<file path="src/rtl/sim_ctrl_gen.sv">
// Simulation/system control: sequenced reset release, NUM_CH clock-enable tick channels, watchdog.
// Optional per-channel tick statistics output enabled by defining SIM_CTRL_STATS_EN.
module sim_ctrl_gen #(
  parameter int unsigned NUM_CH    = 4,
  parameter int unsigned DIV_W     = 8,
  parameter int unsigned RST_HOLD  = 16,
  parameter int unsigned TIMEOUT_W = 32
) (
  input  logic                      clk,
  input  logic                      rst_n,
  input  logic [NUM_CH*DIV_W-1:0]   div_cfg,
  input  logic [NUM_CH-1:0]         ch_en,
  input  logic                      kick,
  input  logic                      done_i,
  input  logic [TIMEOUT_W-1:0]      timeout_lim,
  output logic                      rst_out_n,
  output logic [NUM_CH-1:0]         tick_o,
  output logic [1:0]                state_o,
  output logic [TIMEOUT_W-1:0]      cyc_cnt_o,
  output logic                      done_o,
`ifdef SIM_CTRL_STATS_EN
  output logic [NUM_CH*16-1:0]      tick_cnt_o,
`endif
  output logic                      timeout_o
);

  localparam int unsigned HOLD_W = (RST_HOLD > 1) ? $clog2(RST_HOLD) : 1;

  typedef enum logic [1:0] {
    S_HOLD    = 2'd0,
    S_RUN     = 2'd1,
    S_DONE    = 2'd2,
    S_TIMEOUT = 2'd3
  } state_t;

  state_t                          state;
  logic [HOLD_W-1:0]               hold_cnt;
  logic [NUM_CH-1:0][DIV_W-1:0]    ch_cnt;
  logic [NUM_CH-1:0][DIV_W-1:0]    ch_cnt_nxt;
  logic [NUM_CH-1:0]               tick_nxt;
  logic [TIMEOUT_W-1:0]            wd_cnt;
  logic [TIMEOUT_W-1:0]            wd_inc;
  logic                            wd_expire;
`ifdef SIM_CTRL_STATS_EN
  logic [NUM_CH-1:0][15:0]         tick_cnt;
  assign tick_cnt_o = tick_cnt;
`endif

  assign state_o = state;

  // Next-cycle channel counters/ticks and watchdog expiry, used only while in RUN.
  always_comb begin
    ch_cnt_nxt = '0;
    tick_nxt   = '0;
    wd_inc     = wd_cnt + TIMEOUT_W'(1);
    wd_expire  = (timeout_lim != '0) && !kick && (wd_inc == timeout_lim);
    for (int i = 0; i < NUM_CH; i++) begin
      if (ch_en[i]) begin
        if (ch_cnt[i] >= div_cfg[i*DIV_W +: DIV_W]) begin
          tick_nxt[i] = 1'b1;
        end else begin
          ch_cnt_nxt[i] = ch_cnt[i] + DIV_W'(1);
        end
      end
    end
  end

  always_ff @(posedge clk or negedge rst_n) begin
    if (!rst_n) begin
      state     <= S_HOLD;
      hold_cnt  <= '0;
      ch_cnt    <= '0;
      wd_cnt    <= '0;
      rst_out_n <= 1'b0;
      tick_o    <= '0;
      cyc_cnt_o <= '0;
      done_o    <= 1'b0;
      timeout_o <= 1'b0;
`ifdef SIM_CTRL_STATS_EN
      tick_cnt  <= '0;
`endif
    end else begin
      case (state)
        S_HOLD: begin
          tick_o   <= '0;
          hold_cnt <= hold_cnt + HOLD_W'(1);
          if (hold_cnt == HOLD_W'(RST_HOLD - 1)) begin
            rst_out_n <= 1'b1;
            state     <= S_RUN;
          end
        end
        S_RUN: begin
          cyc_cnt_o <= cyc_cnt_o + TIMEOUT_W'(1);
          ch_cnt    <= ch_cnt_nxt;
          wd_cnt    <= kick ? '0 : wd_inc;
          // Terminating edge drops ticks so tick_o is never high outside RUN.
          if (done_i) begin
            state  <= S_DONE;
            done_o <= 1'b1;
            tick_o <= '0;
          end else if (wd_expire) begin
            state     <= S_TIMEOUT;
            timeout_o <= 1'b1;
            tick_o    <= '0;
          end else begin
            tick_o <= tick_nxt;
`ifdef SIM_CTRL_STATS_EN
            for (int i = 0; i < NUM_CH; i++) begin
              if (tick_nxt[i] && (tick_cnt[i] != 16'hFFFF)) begin
                tick_cnt[i] <= tick_cnt[i] + 16'd1;
              end
            end
`endif
          end
        end
        default: begin
          tick_o <= '0;
        end
      endcase
    end
  end

endmodule

</file>
<file path="config.mk">
export PLATFORM = asap7
export DESIGN_NAME = sim_ctrl_gen
export DESIGN_NICKNAME = d
export VERILOG_FILES = /design/src/rtl/sim_ctrl_gen.sv
export SDC_FILE = /design/constraint.sdc
export NUM_CORES = 1
export LEC_CHECK = 0
export ABC_AREA = 1
export BUFFER_PORTS_ARGS = -buffer_cell BUFx2_ASAP7_75t_R
export CORE_ASPECT_RATIO = 0.8
export CORE_MARGIN = 1.5
export CORE_UTILIZATION = 52
export CORNER = TC
export CTS_CLUSTER_SIZE = 24
export DETAILED_ROUTE_END_ITERATION = 7
export PLACE_DENSITY = 0.74
export REMOVE_ABC_BUFFERS = 1
export SYNTH_ARGS = -nofsm -noshare
export SYNTH_HDL_FRONTEND = slang
export SYNTH_SLANG_ARGS = --single-unit
</file>
<file path="constraint.sdc">
# times in ps, capacitances in fF
create_clock -name clk -period 660 [get_ports clk]
set_input_delay 99 -clock clk [delete_from_list [all_inputs] [get_ports clk]]
set_output_delay 99 -clock clk [all_outputs]
set_load 10 [all_outputs]
</file>
; ---- Word-level counts from Yosys, hierarchy flattened
; Index checks and enable logic that the tools add are counted.
[op_classes]
addsub = 7
n_eq_ne = 5
n_shift = 0
mul = 0
n_div = 0
n_lt_le_gt_ge = 4
n_mux = 24
reduce_logical = 10
n_bitwise = 1
[ops]
columns = op, n
row1 = $add 32x1->32 const B, 2
row2 = $mux 8, 8
row3 = $add 8x1->8 const B, 4
row4 = $eq 32x32->1, 1
row5 = $ge 8x8->1, 4
row6 = $mux 32, 1
row7 = $reduce_bool 32->1, 1
row8 = $mux 4, 3
row9 = $mux 1, 8
row10 = $mux 2, 3
row11 = $reduce_and 3->1, 2
row12 = $add 4x1->4 const B, 1
row13 = $eq 4x4->1 const B, 1
row14 = $pmux 2 s2, 1
row15 = $reduce_and 2->1, 2
row16 = $ne 3x3->1 const B, 1
row17 = $eq 2x1->1 const B, 1
row18 = $logic_and 1x1->1, 2
row19 = $logic_not 2->1, 1
row20 = $ne 2x2->1 const B, 1
row21 = $reduce_bool 2->1, 1
row22 = $logic_not 1->1, 1
row23 = $not 1->1, 1
[totals]
mem_count = 0
romBits = 0
latch_bits = 0
ramBits = 0
ff_bits = 109
inputBits = 72

; ---- Logic depth before layout (Yosys ltp)
; Gate-level depths: netlist (run 1).
[depth]
ltp_word = 6
depth_mapped = 16
ltp_nobuf = 15

; ---- Least setup slack after synthesis (run 1)
; Ideal clock, no wire load.
[synth_path]
path_kind = flip-flop to flip-flop
startpoint = reg wd_cnt[1]
endpoint = reg tick_o[2]
stages_incl_launch_ff = 13
arrival_time_ps = 381.1
required_time_ps = 640.0
setup_slack_ps = 258.9
cell_sequence = DFFASRHQNx1 > NOR2x2 > NAND2x2 > NOR2x2 > NAND2x1 > XOR2x2 > XOR2x1 > NAND2x1 > NOR2x1 > NAND2x1 > NOR3x2 > NAND2x2 > AND3x2
[synth_via]
elab_chain_cells = 6
[synth_lines]
columns = item, line_no
row1 = "start, declared", 41  ; logic [TIMEOUT_W-1:0] wd_cnt;
row2 = "start signal, assigned", 95  ; wd_cnt <= kick ? '0 : wd_inc;
row3 = $add 32x1->32, 55  ; wd_inc = wd_cnt + TIMEOUT_W'(1);
row4 = $eq 32x32->1, 56  ; wd_expire = (timeout_lim != '0) && !kick && (wd_inc == timeout_lim);
row5 = $logic_and 1x1->1, 56
row6 = $mux 4, 101  ; end else if (wd_expire) begin
row7 = $mux 4, 97  ; if (done_i) begin
row8 = $mux 4, 83  ; case (state)
row9 = "end signal, assigned", 106  ; tick_o <= tick_nxt;
row10 = "end, declared", 17  ; output logic [NUM_CH-1:0] tick_o,
; No other way between the ends.
; A chain may end at the register's enable or synchronous reset.

; ---- Worst setup path in the final report (run 1)
[layout_path]
startpoint = reg state[1] (netlist: state_o[1])
endpoint = reg ch_cnt[15] (netlist bit)
[layout_via]
elab_chain_cells = 1
[layout_lines]
columns = item, line_no
row1 = "start, declared", 36  ; state_t state;
row2 = "start signal, assigned", 70  ; state <= S_HOLD;
row3 = "start signal, assigned", 89  ; state <= S_RUN;
row4 = "start signal, assigned", 98  ; state <= S_DONE;
row5 = $eq 2x1->1, 83
row6 = "end signal, assigned", 94  ; ch_cnt <= ch_cnt_nxt;
row7 = "end, declared", 38  ; logic [NUM_CH-1:0][DIV_W-1:0] ch_cnt;
; No other way between the ends.

==> impl_results.md, run 1 <==
* Status: finished, final reports clean
* M3 Use GR at ~16%
* DRT Wirelength at 2220 microns
* Internal at about 0.00016 W
* Most frequent cells in the layout: 148 x INVx1, 145 x NOR2x1, 112 x BUFx2
* CTS resizes at 0
* LEAKAGE at 92.7 nW
* Hold path cells at 3
* Worst skew pair latency at between 70 and 80 ps
* Final period util at between 70% and 80%
* WHS Endpoint: state_o[0]
* Number of synthesized register bits at 109
* Die height at around 16 microns
* GR peak layer: M2
* Hold crit path type: input port to flip-flop
* Synth Instances at 853
* Row cnt at 48
* Reg2Reg Depth at 10
* Power share of the sequential group at 42.8%
* IO Port Bufs at 112
* Min cycle time layout at 476 ps
* HP Start: done_i
* Ports at around 110
* CTS tree: done
* M2 usage at 20.7%
* Layout area overhead at 14.8%
* TritonCTS Buffers at 9
* Net Switching at approximately 0.000094 W
* Dpl hpwl at approximately 1800 microns
* N_diodes at 0
* Worst IR Drop VDD at roughly 0.0015 V
* Vias in the first global route at ~7300
* Final setup vio count at 0
* First-pass GRT wire length at approximately 3600 microns
* H-tree depth at 3
* Largest net degree at the start of global routing at 73
* Critical Path AT at 526 ps
* Initial core utilization at 52.8%
* FF-to-FF End: ch_cnt[15]
* Most common cell after layout, fill and taps aside: INVx1
* Reg2Reg Setup Slack at between 150 and 200 ps
* Synth Cell Area at between 100 and 150 sq um
* RSZ-0062 raised after global routing: no
* Final GP Congestion at 0.577
* Worst setup SP type: flip-flop
* Post CTS Setup Buffer Count at 0
* Setup TNS at 0 ps
* Finished Core Util at between 60 and 70%
* Synth Warn # at 1
* Slew Limit Fails at 0
* Via density at roughly 6.7
* Switching Fraction at between 30% and 40%
* Chip Width at 19.4 microns
* Clock-pin slew on the worst setup and hold paths at 36 ps
* Area of the core at between 200 and 250 sq um
* M4 usage at between 3 and 4%
* Max Clock Freq at 2100 MHz
* Wire length per cell at 1.89 microns
* Iter 0 DRT Violations at roughly 150
* Final Hold Vio Count at 0
* Slew @ Worst Pin at roughly 250 ps
* Avg Inst Size Synth at 0.132 sq um
* Layout cell share with drive strength beyond 1 at 24.1%
* Seq/Total Area, Yosys at a little under two fifths
* Netlist cell types at 38
* Post-DRT Antenna Nets at 0
* DRC viols at 0
* Origin of the critical flop-to-flop path: state_o[1]
* CTS max path bufs at 2
* Crit. End Element: flip-flop
* Hold_buf cts at 0
* Pwr dens at a little under 2000 nW/um^2
* Critical path fanouts, max at 24
* Clock Tree Root: BUFx4
* Clk pwr share at a little over two fifths
* Max-Cap Viols at 0
* # clock sinks at between 100 and 150
* GR Overflow Total at 0
* Die footprint at about 310 sq um
* Crit Path Category: flip-flop to flip-flop
* Clock Skew at between 8 and 9 ps
* Worst EP required at 710 ps
* Combinational fraction of design power at between 10% and 20%
* Final #Nets at 1144
* Gr usage total at 8.63%
* Worst slew margin at a little under a quarter
* DRT Pass-1 Iters at 4
* Vias at around 7800
==> worst max-delay path: stages, from the launching register on <==
cell and delay, ps:
DFFASRHQNx1 91, INVx2 21, NOR2x2 54, INVx1 66
OR3x1 54, NOR2x1 26, AND3x1 30, INVx1 21
OR3x1 39, XNOR2x2 29, NOR2x1 11
==> registers in the layout (all words and copies together), names as in the netlist <==
signal     cells
wd_cnt        32
ch_cnt        32
cyc_cnt_o     32
rst_out_n      1
done_o         1
tick_o         4
state_o        2
timeout_o      1
hold_cnt       4
==> how the worst max path moves through the flow <==
stage | slack (ps) | end | start | cells after the start
4_1_cts | 193 | ch_cnt[15] | state_o[1] | 10
3_5_place_dp | 194 | ch_cnt[15] | state_o[1] | 10
6_report | 184 | ch_cnt[15] | state_o[1] | 10
2_1_floorplan | 120 | ch_cnt[15] | state_o[1] | 10
3_3_place_gp | 204 | ch_cnt[15] | state_o[1] | 10
5_1_grt | 167 | ch_cnt[7] | state_o[1] | 10
==> logic make-up (layout without fill, tap and decap cells) <==
group,count (synthesis),after routing,synth area share [%]
other,1,109,0.0390
AOI/OAI and AO/OA,151,151,15.8
buffers and inverters,165,281,6.95
and+or+nand+nor,352,352,29.7
DFF,109,109,36.8
adders and majority gates,1,1,0.117
xor gates and xnor gates,74,74,10.6
==> power groups by stage <==
stage | Sequential, W | Clock, W | Combinational (W)
finish | 0.000109 | 0.000111 | 0.0000342
global route | 0.000109 | 0.000117 | 0.0000364
CTS | 0.000109 | 0.000113 | 0.0000342
detailed placement | 0.000113 | 0 | 0.0000341
global placement | 0.000113 | 0 | 0.0000340
floorplan | 0.000112 | 0 | 0.0000181
==> cells in the mapped netlist <==
library cell    n  area [sq um]
AND3x2          4         0.408
TIEHIx1         1        0.0437
NOR2x2          7          1.02
NOR3x1          5         0.802
XOR2x1          3         0.525
XNOR2x2         8          1.28
AND4x1          2         0.204
AND2x2         13          1.14
OR3x1          10         0.875
MAJx2           1         0.131
XOR2x2         63          10.1
DFFASRHQNx1   109          41.3
NAND2x1       110          9.62
NAND2x2        12          1.75
NAND3x1         8          1.28
AND3x1         27          2.36
AO32x1         19          2.22
AOI22x1         6         0.875
BUFx2          11         0.802
OR4x1           1         0.102
INVx2           2         0.117
OA21x2          6         0.612
INVx4           1        0.0875
NOR3x2          1         0.292
OAI21x1        26          3.03
AND5x1          3         0.350
OR2x2           2         0.175
BUFx3           2         0.175
NOR2x1        145          12.7
AO22x1         19          2.49
AND2x4          1         0.146
BUFx6f          1         0.146
OR5x1           1         0.117
AO21x1         23          2.01
AOI21x1        37          4.32
OA22x2          9          1.31
INVx1         148          6.47
OAI22x1         6         0.875
==> area by class of cell <==
type,count,area [sq um]
clock buffers,11,1.20
clock inverters,5,0.612
fillers,1195,83.9
inverters,151,6.68
multi-input cells,578,63.1
flip-flops and latches,109,41.3
well taps,96,2.80
tie cells,109,4.77
repair buffers,114,8.35
==> stage by stage <==
step | cells | power, W | hold WS [ps] | cell area (sq um) | worst slack, ps
CTS | 1173 | 0.000256 | 53.0 | 129 | 193
global placement | 1157 | 0.000147 | 55.8 | 127 | 204
finish | 1173 | 0.000253 | 51.9 | 129 | 184
global route | 1173 | 0.000262 | 49.2 | 129 | 167
detailed placement | 1157 | 0.000147 | 57.2 | 127 | 194
floorplan | 947 | 0.000131 | 53.6 | 116 | 120
==> layer usage <==
layer  vias up  part of all wire [%]  routed length, microns
M7           -                     0                       0
M4          69                    11                     251
M1        3023                     -                       -
M3         426                    45                    1010
M2        4314                    39                     875
M6           0                     0                       0
M5           2                   3.8                      84
Power figures use the tool's default switching activity.
==> run 2, diff against run 1 <==
==> constraint.sdc (replaced) <==
# times in ps, capacitances in fF
create_clock -name clk -period 470 [get_ports clk]
set_input_delay 70.5 -clock clk [delete_from_list [all_inputs] [get_ports clk]]
set_output_delay 70.5 -clock clk [all_outputs]
set_load 10 [all_outputs]
==> run 2 against run 1 <==
  * Critical path type unchanged
  * Cell area rose by 0.85%
  * Clock power rose by 47%
  * Sequential share of layout area fell by 0.27 points
  * Combinational power rose by 41%
  * Die area did not move
  * Sequential cell count did not move
  * Maximum frequency rose by 7.7%
  * Register-to-register slack got worse by 160 ps
  * Wire length rose by 1.9%
  * Via count rose by 1.5%
  * Worst hold slack got worse by 33 ps
  * Setup slack got worse by 160 ps
==> impl_results.md, run 2 (synthesized netlist as in run 1, its figures left out) <==
* Bufs and invs on worst path at 0
* CTS max path bufs at 2
* TritonCTS Buffers at 9
* M2 usage at between 20 and 25%
* Final GP Congestion at 0.577
* Placed instance area at ~130 sq um
* Final setup vio count at 0
* M4 usage at 3.23%
* Critical-path top delay cell: DFFASRHQNx1
* M3 Use GR at between 15 and 20%
* Status: finished, final reports clean
* Final #Nets at approximately 1100
* First-pass GRT wire length at roughly 3600 microns
* Post CTS Setup Buffer Count at 0
* Final Hold Vio Count at 0
* Gr usage total at between 8 and 9%
* Switching Fraction at 36.6%
* Crit. End Element: flip-flop
* Min cycle time layout at ~440 ps
* Initial core utilization at a little over half
* DRT Wirelength at around 2300 microns
* Critical path's top delay family: simple AND/OR/NAND/NOR gates
* DRC viols at 0
* Most common cell after layout, fill and taps aside: INVx1
* GR peak layer: M2
* Net Switching at between 0.0001 and 0.00015 W
* Biggest regs: ch_cnt: 32 flops, cyc_cnt_o: 32 flops, wd_cnt: 32 flops
* Clock-pin slew on the worst setup and hold paths at about 34 ps
* Chip Width at between 15 and 20 microns
* Wire length per cell at between 1.5 and 2 microns
* Slew @ Worst Pin at between 150 and 200 ps
* CTS resizes at 0
* Clock Tree Root: BUFx4
* Worst skew pair latency at 71 ps
* # clock sinks at about 110
* Clk pwr share at between 40 and 50%
* Finished Layout Cells at 1177
* Hold crit path type: input port to asynchronous set/reset pin
* Final period util at a little over nine tenths
* CTS tree: done
* Placed Cells at approximately 1200
* Internal at about 0.00023 W
* Worst Setup Slack, final at roughly 28 ps
* Layout area overhead at 15.7%
* Largest net degree at the start of global routing at 64
* Via density at slightly below 7
* Worst slack at placement at around 36 ps
* Fin area at approximately 130 sq um
* Hold_buf cts at 0
* Worst IR Drop VDD at 0.00206 V
* Iter 0 DRT Violations at between 200 and 250
* Vias in the first global route at between 7000 and 8000
* Row cnt at 48
* Ports at ~110
* Most frequent CP cell: NAND2x1
* Worst EP required at roughly 520 ps
* Dpl hpwl at ~1800 microns
* CP peak stage delay at about 85 ps
* RSZ-0062 raised after global routing: no
* Clock Skew at 6.83 ps
* Pwr dens at about 2800 nW/um^2
* GR Overflow Total at 0
* Die height at ~16 microns
* Critical path fanouts, max at 7
* IO Port Bufs at about 110
* Die footprint at roughly 310 sq um
* Setup TNS at 0 ps
* Post-DRT Antenna Nets at 0
* Combinational fraction of design power at between 10% and 20%
* Worst slew margin at slightly above 50%
* Crit Path Category: flip-flop to flip-flop
* Max Clock Freq at between 2000 and 2500 MHz
* Area of the core at 213 sq um
* Layout cell share with drive strength beyond 1 at around a quarter
* N_diodes at 0
* Worst setup SP type: flip-flop
* Critical Path AT at about 490 ps
* Max-Cap Viols at 0
* LEAKAGE at between 90 and 100 nW
* Critical-path cell list: NOR2x2 > NAND2x2 > NOR2x2 > NAND2x1 > XOR2x2 > XOR2x1 > NAND2x1 > NOR2x1 > NAND2x1 > NOR3x2 > NAND2x2 > AND3x2
* Power share of the sequential group at roughly two fifths
* Vias at ~8000
* DRT Pass-1 Iters at 4
* Slew Limit Fails at 0
* Most frequent cells in the layout: 148 x INVx1, 145 x NOR2x1, 111 x BUFx2
* H-tree depth at 3
[run 2: worst paths after layout]
check / start / end / slack (ps) / cells past startpoint
worst max-delay path: wd_cnt[1] / tick_o[2] / 28 / 12
min in group clk: done_i / done_o / 26 / 3
worst min register to register: timeout_o / timeout_o / 55 / 1
worst max register to register: wd_cnt[1] / tick_o[2] / 28 / 12
max in group asynchronous: rst_n / cyc_cnt_o[21] / 318 / 2
worst min-delay path: rst_n / wd_cnt[4] / 19 / 1
[run 2: per-layer routing]
| layer | vias to the layer above | wire length (microns) |
|---|---|---|
| M7 | - | 0 |
| M6 | 0 | 0 |
| M5 | 0 | 78 |
| M4 | 68 | 257 |
| M3 | 484 | 1010 |
| M2 | 4368 | 919 |
| M1 | 3030 | - |
[run 2: through the flow]
stage	hold WS (ps)	total power [W]	util, %
finish	18.6	0.000363	61.1
global route	19.9	0.000375	61.1
CTS	20.8	0.000365	61.1
detailed placement	55.9	0.000206	59.9
global placement	55.8	0.000206	59.9
floorplan	49.3	0.000183	-
[run 2: cell type report]
| type | instances | area [sq um] |
|---|---|---|
| sequential | 109 | 41.3 |
| timing repair buffer | 118 | 8.76 |
| tie | 109 | 4.77 |
| clock buffer | 11 | 1.33 |
| fill | 1191 | 82.8 |
| multi-input combinational | 578 | 63.1 |
| tap | 96 | 2.80 |
| inverter | 151 | 6.68 |
| clock inverter | 5 | 1.17 |
[run 2: power groups by stage]
| stage | clock network, W | logic [W] | registers, W |
|---|---|---|---|
| detailed placement | 0 | 0.0000481 | 0.000158 |
| CTS | 0.000164 | 0.0000483 | 0.000152 |
| finish | 0.000163 | 0.0000483 | 0.000152 |
| floorplan | 0 | 0.0000254 | 0.000158 |
| global placement | 0 | 0.0000479 | 0.000158 |
| global route | 0.000172 | 0.0000513 | 0.000152 |
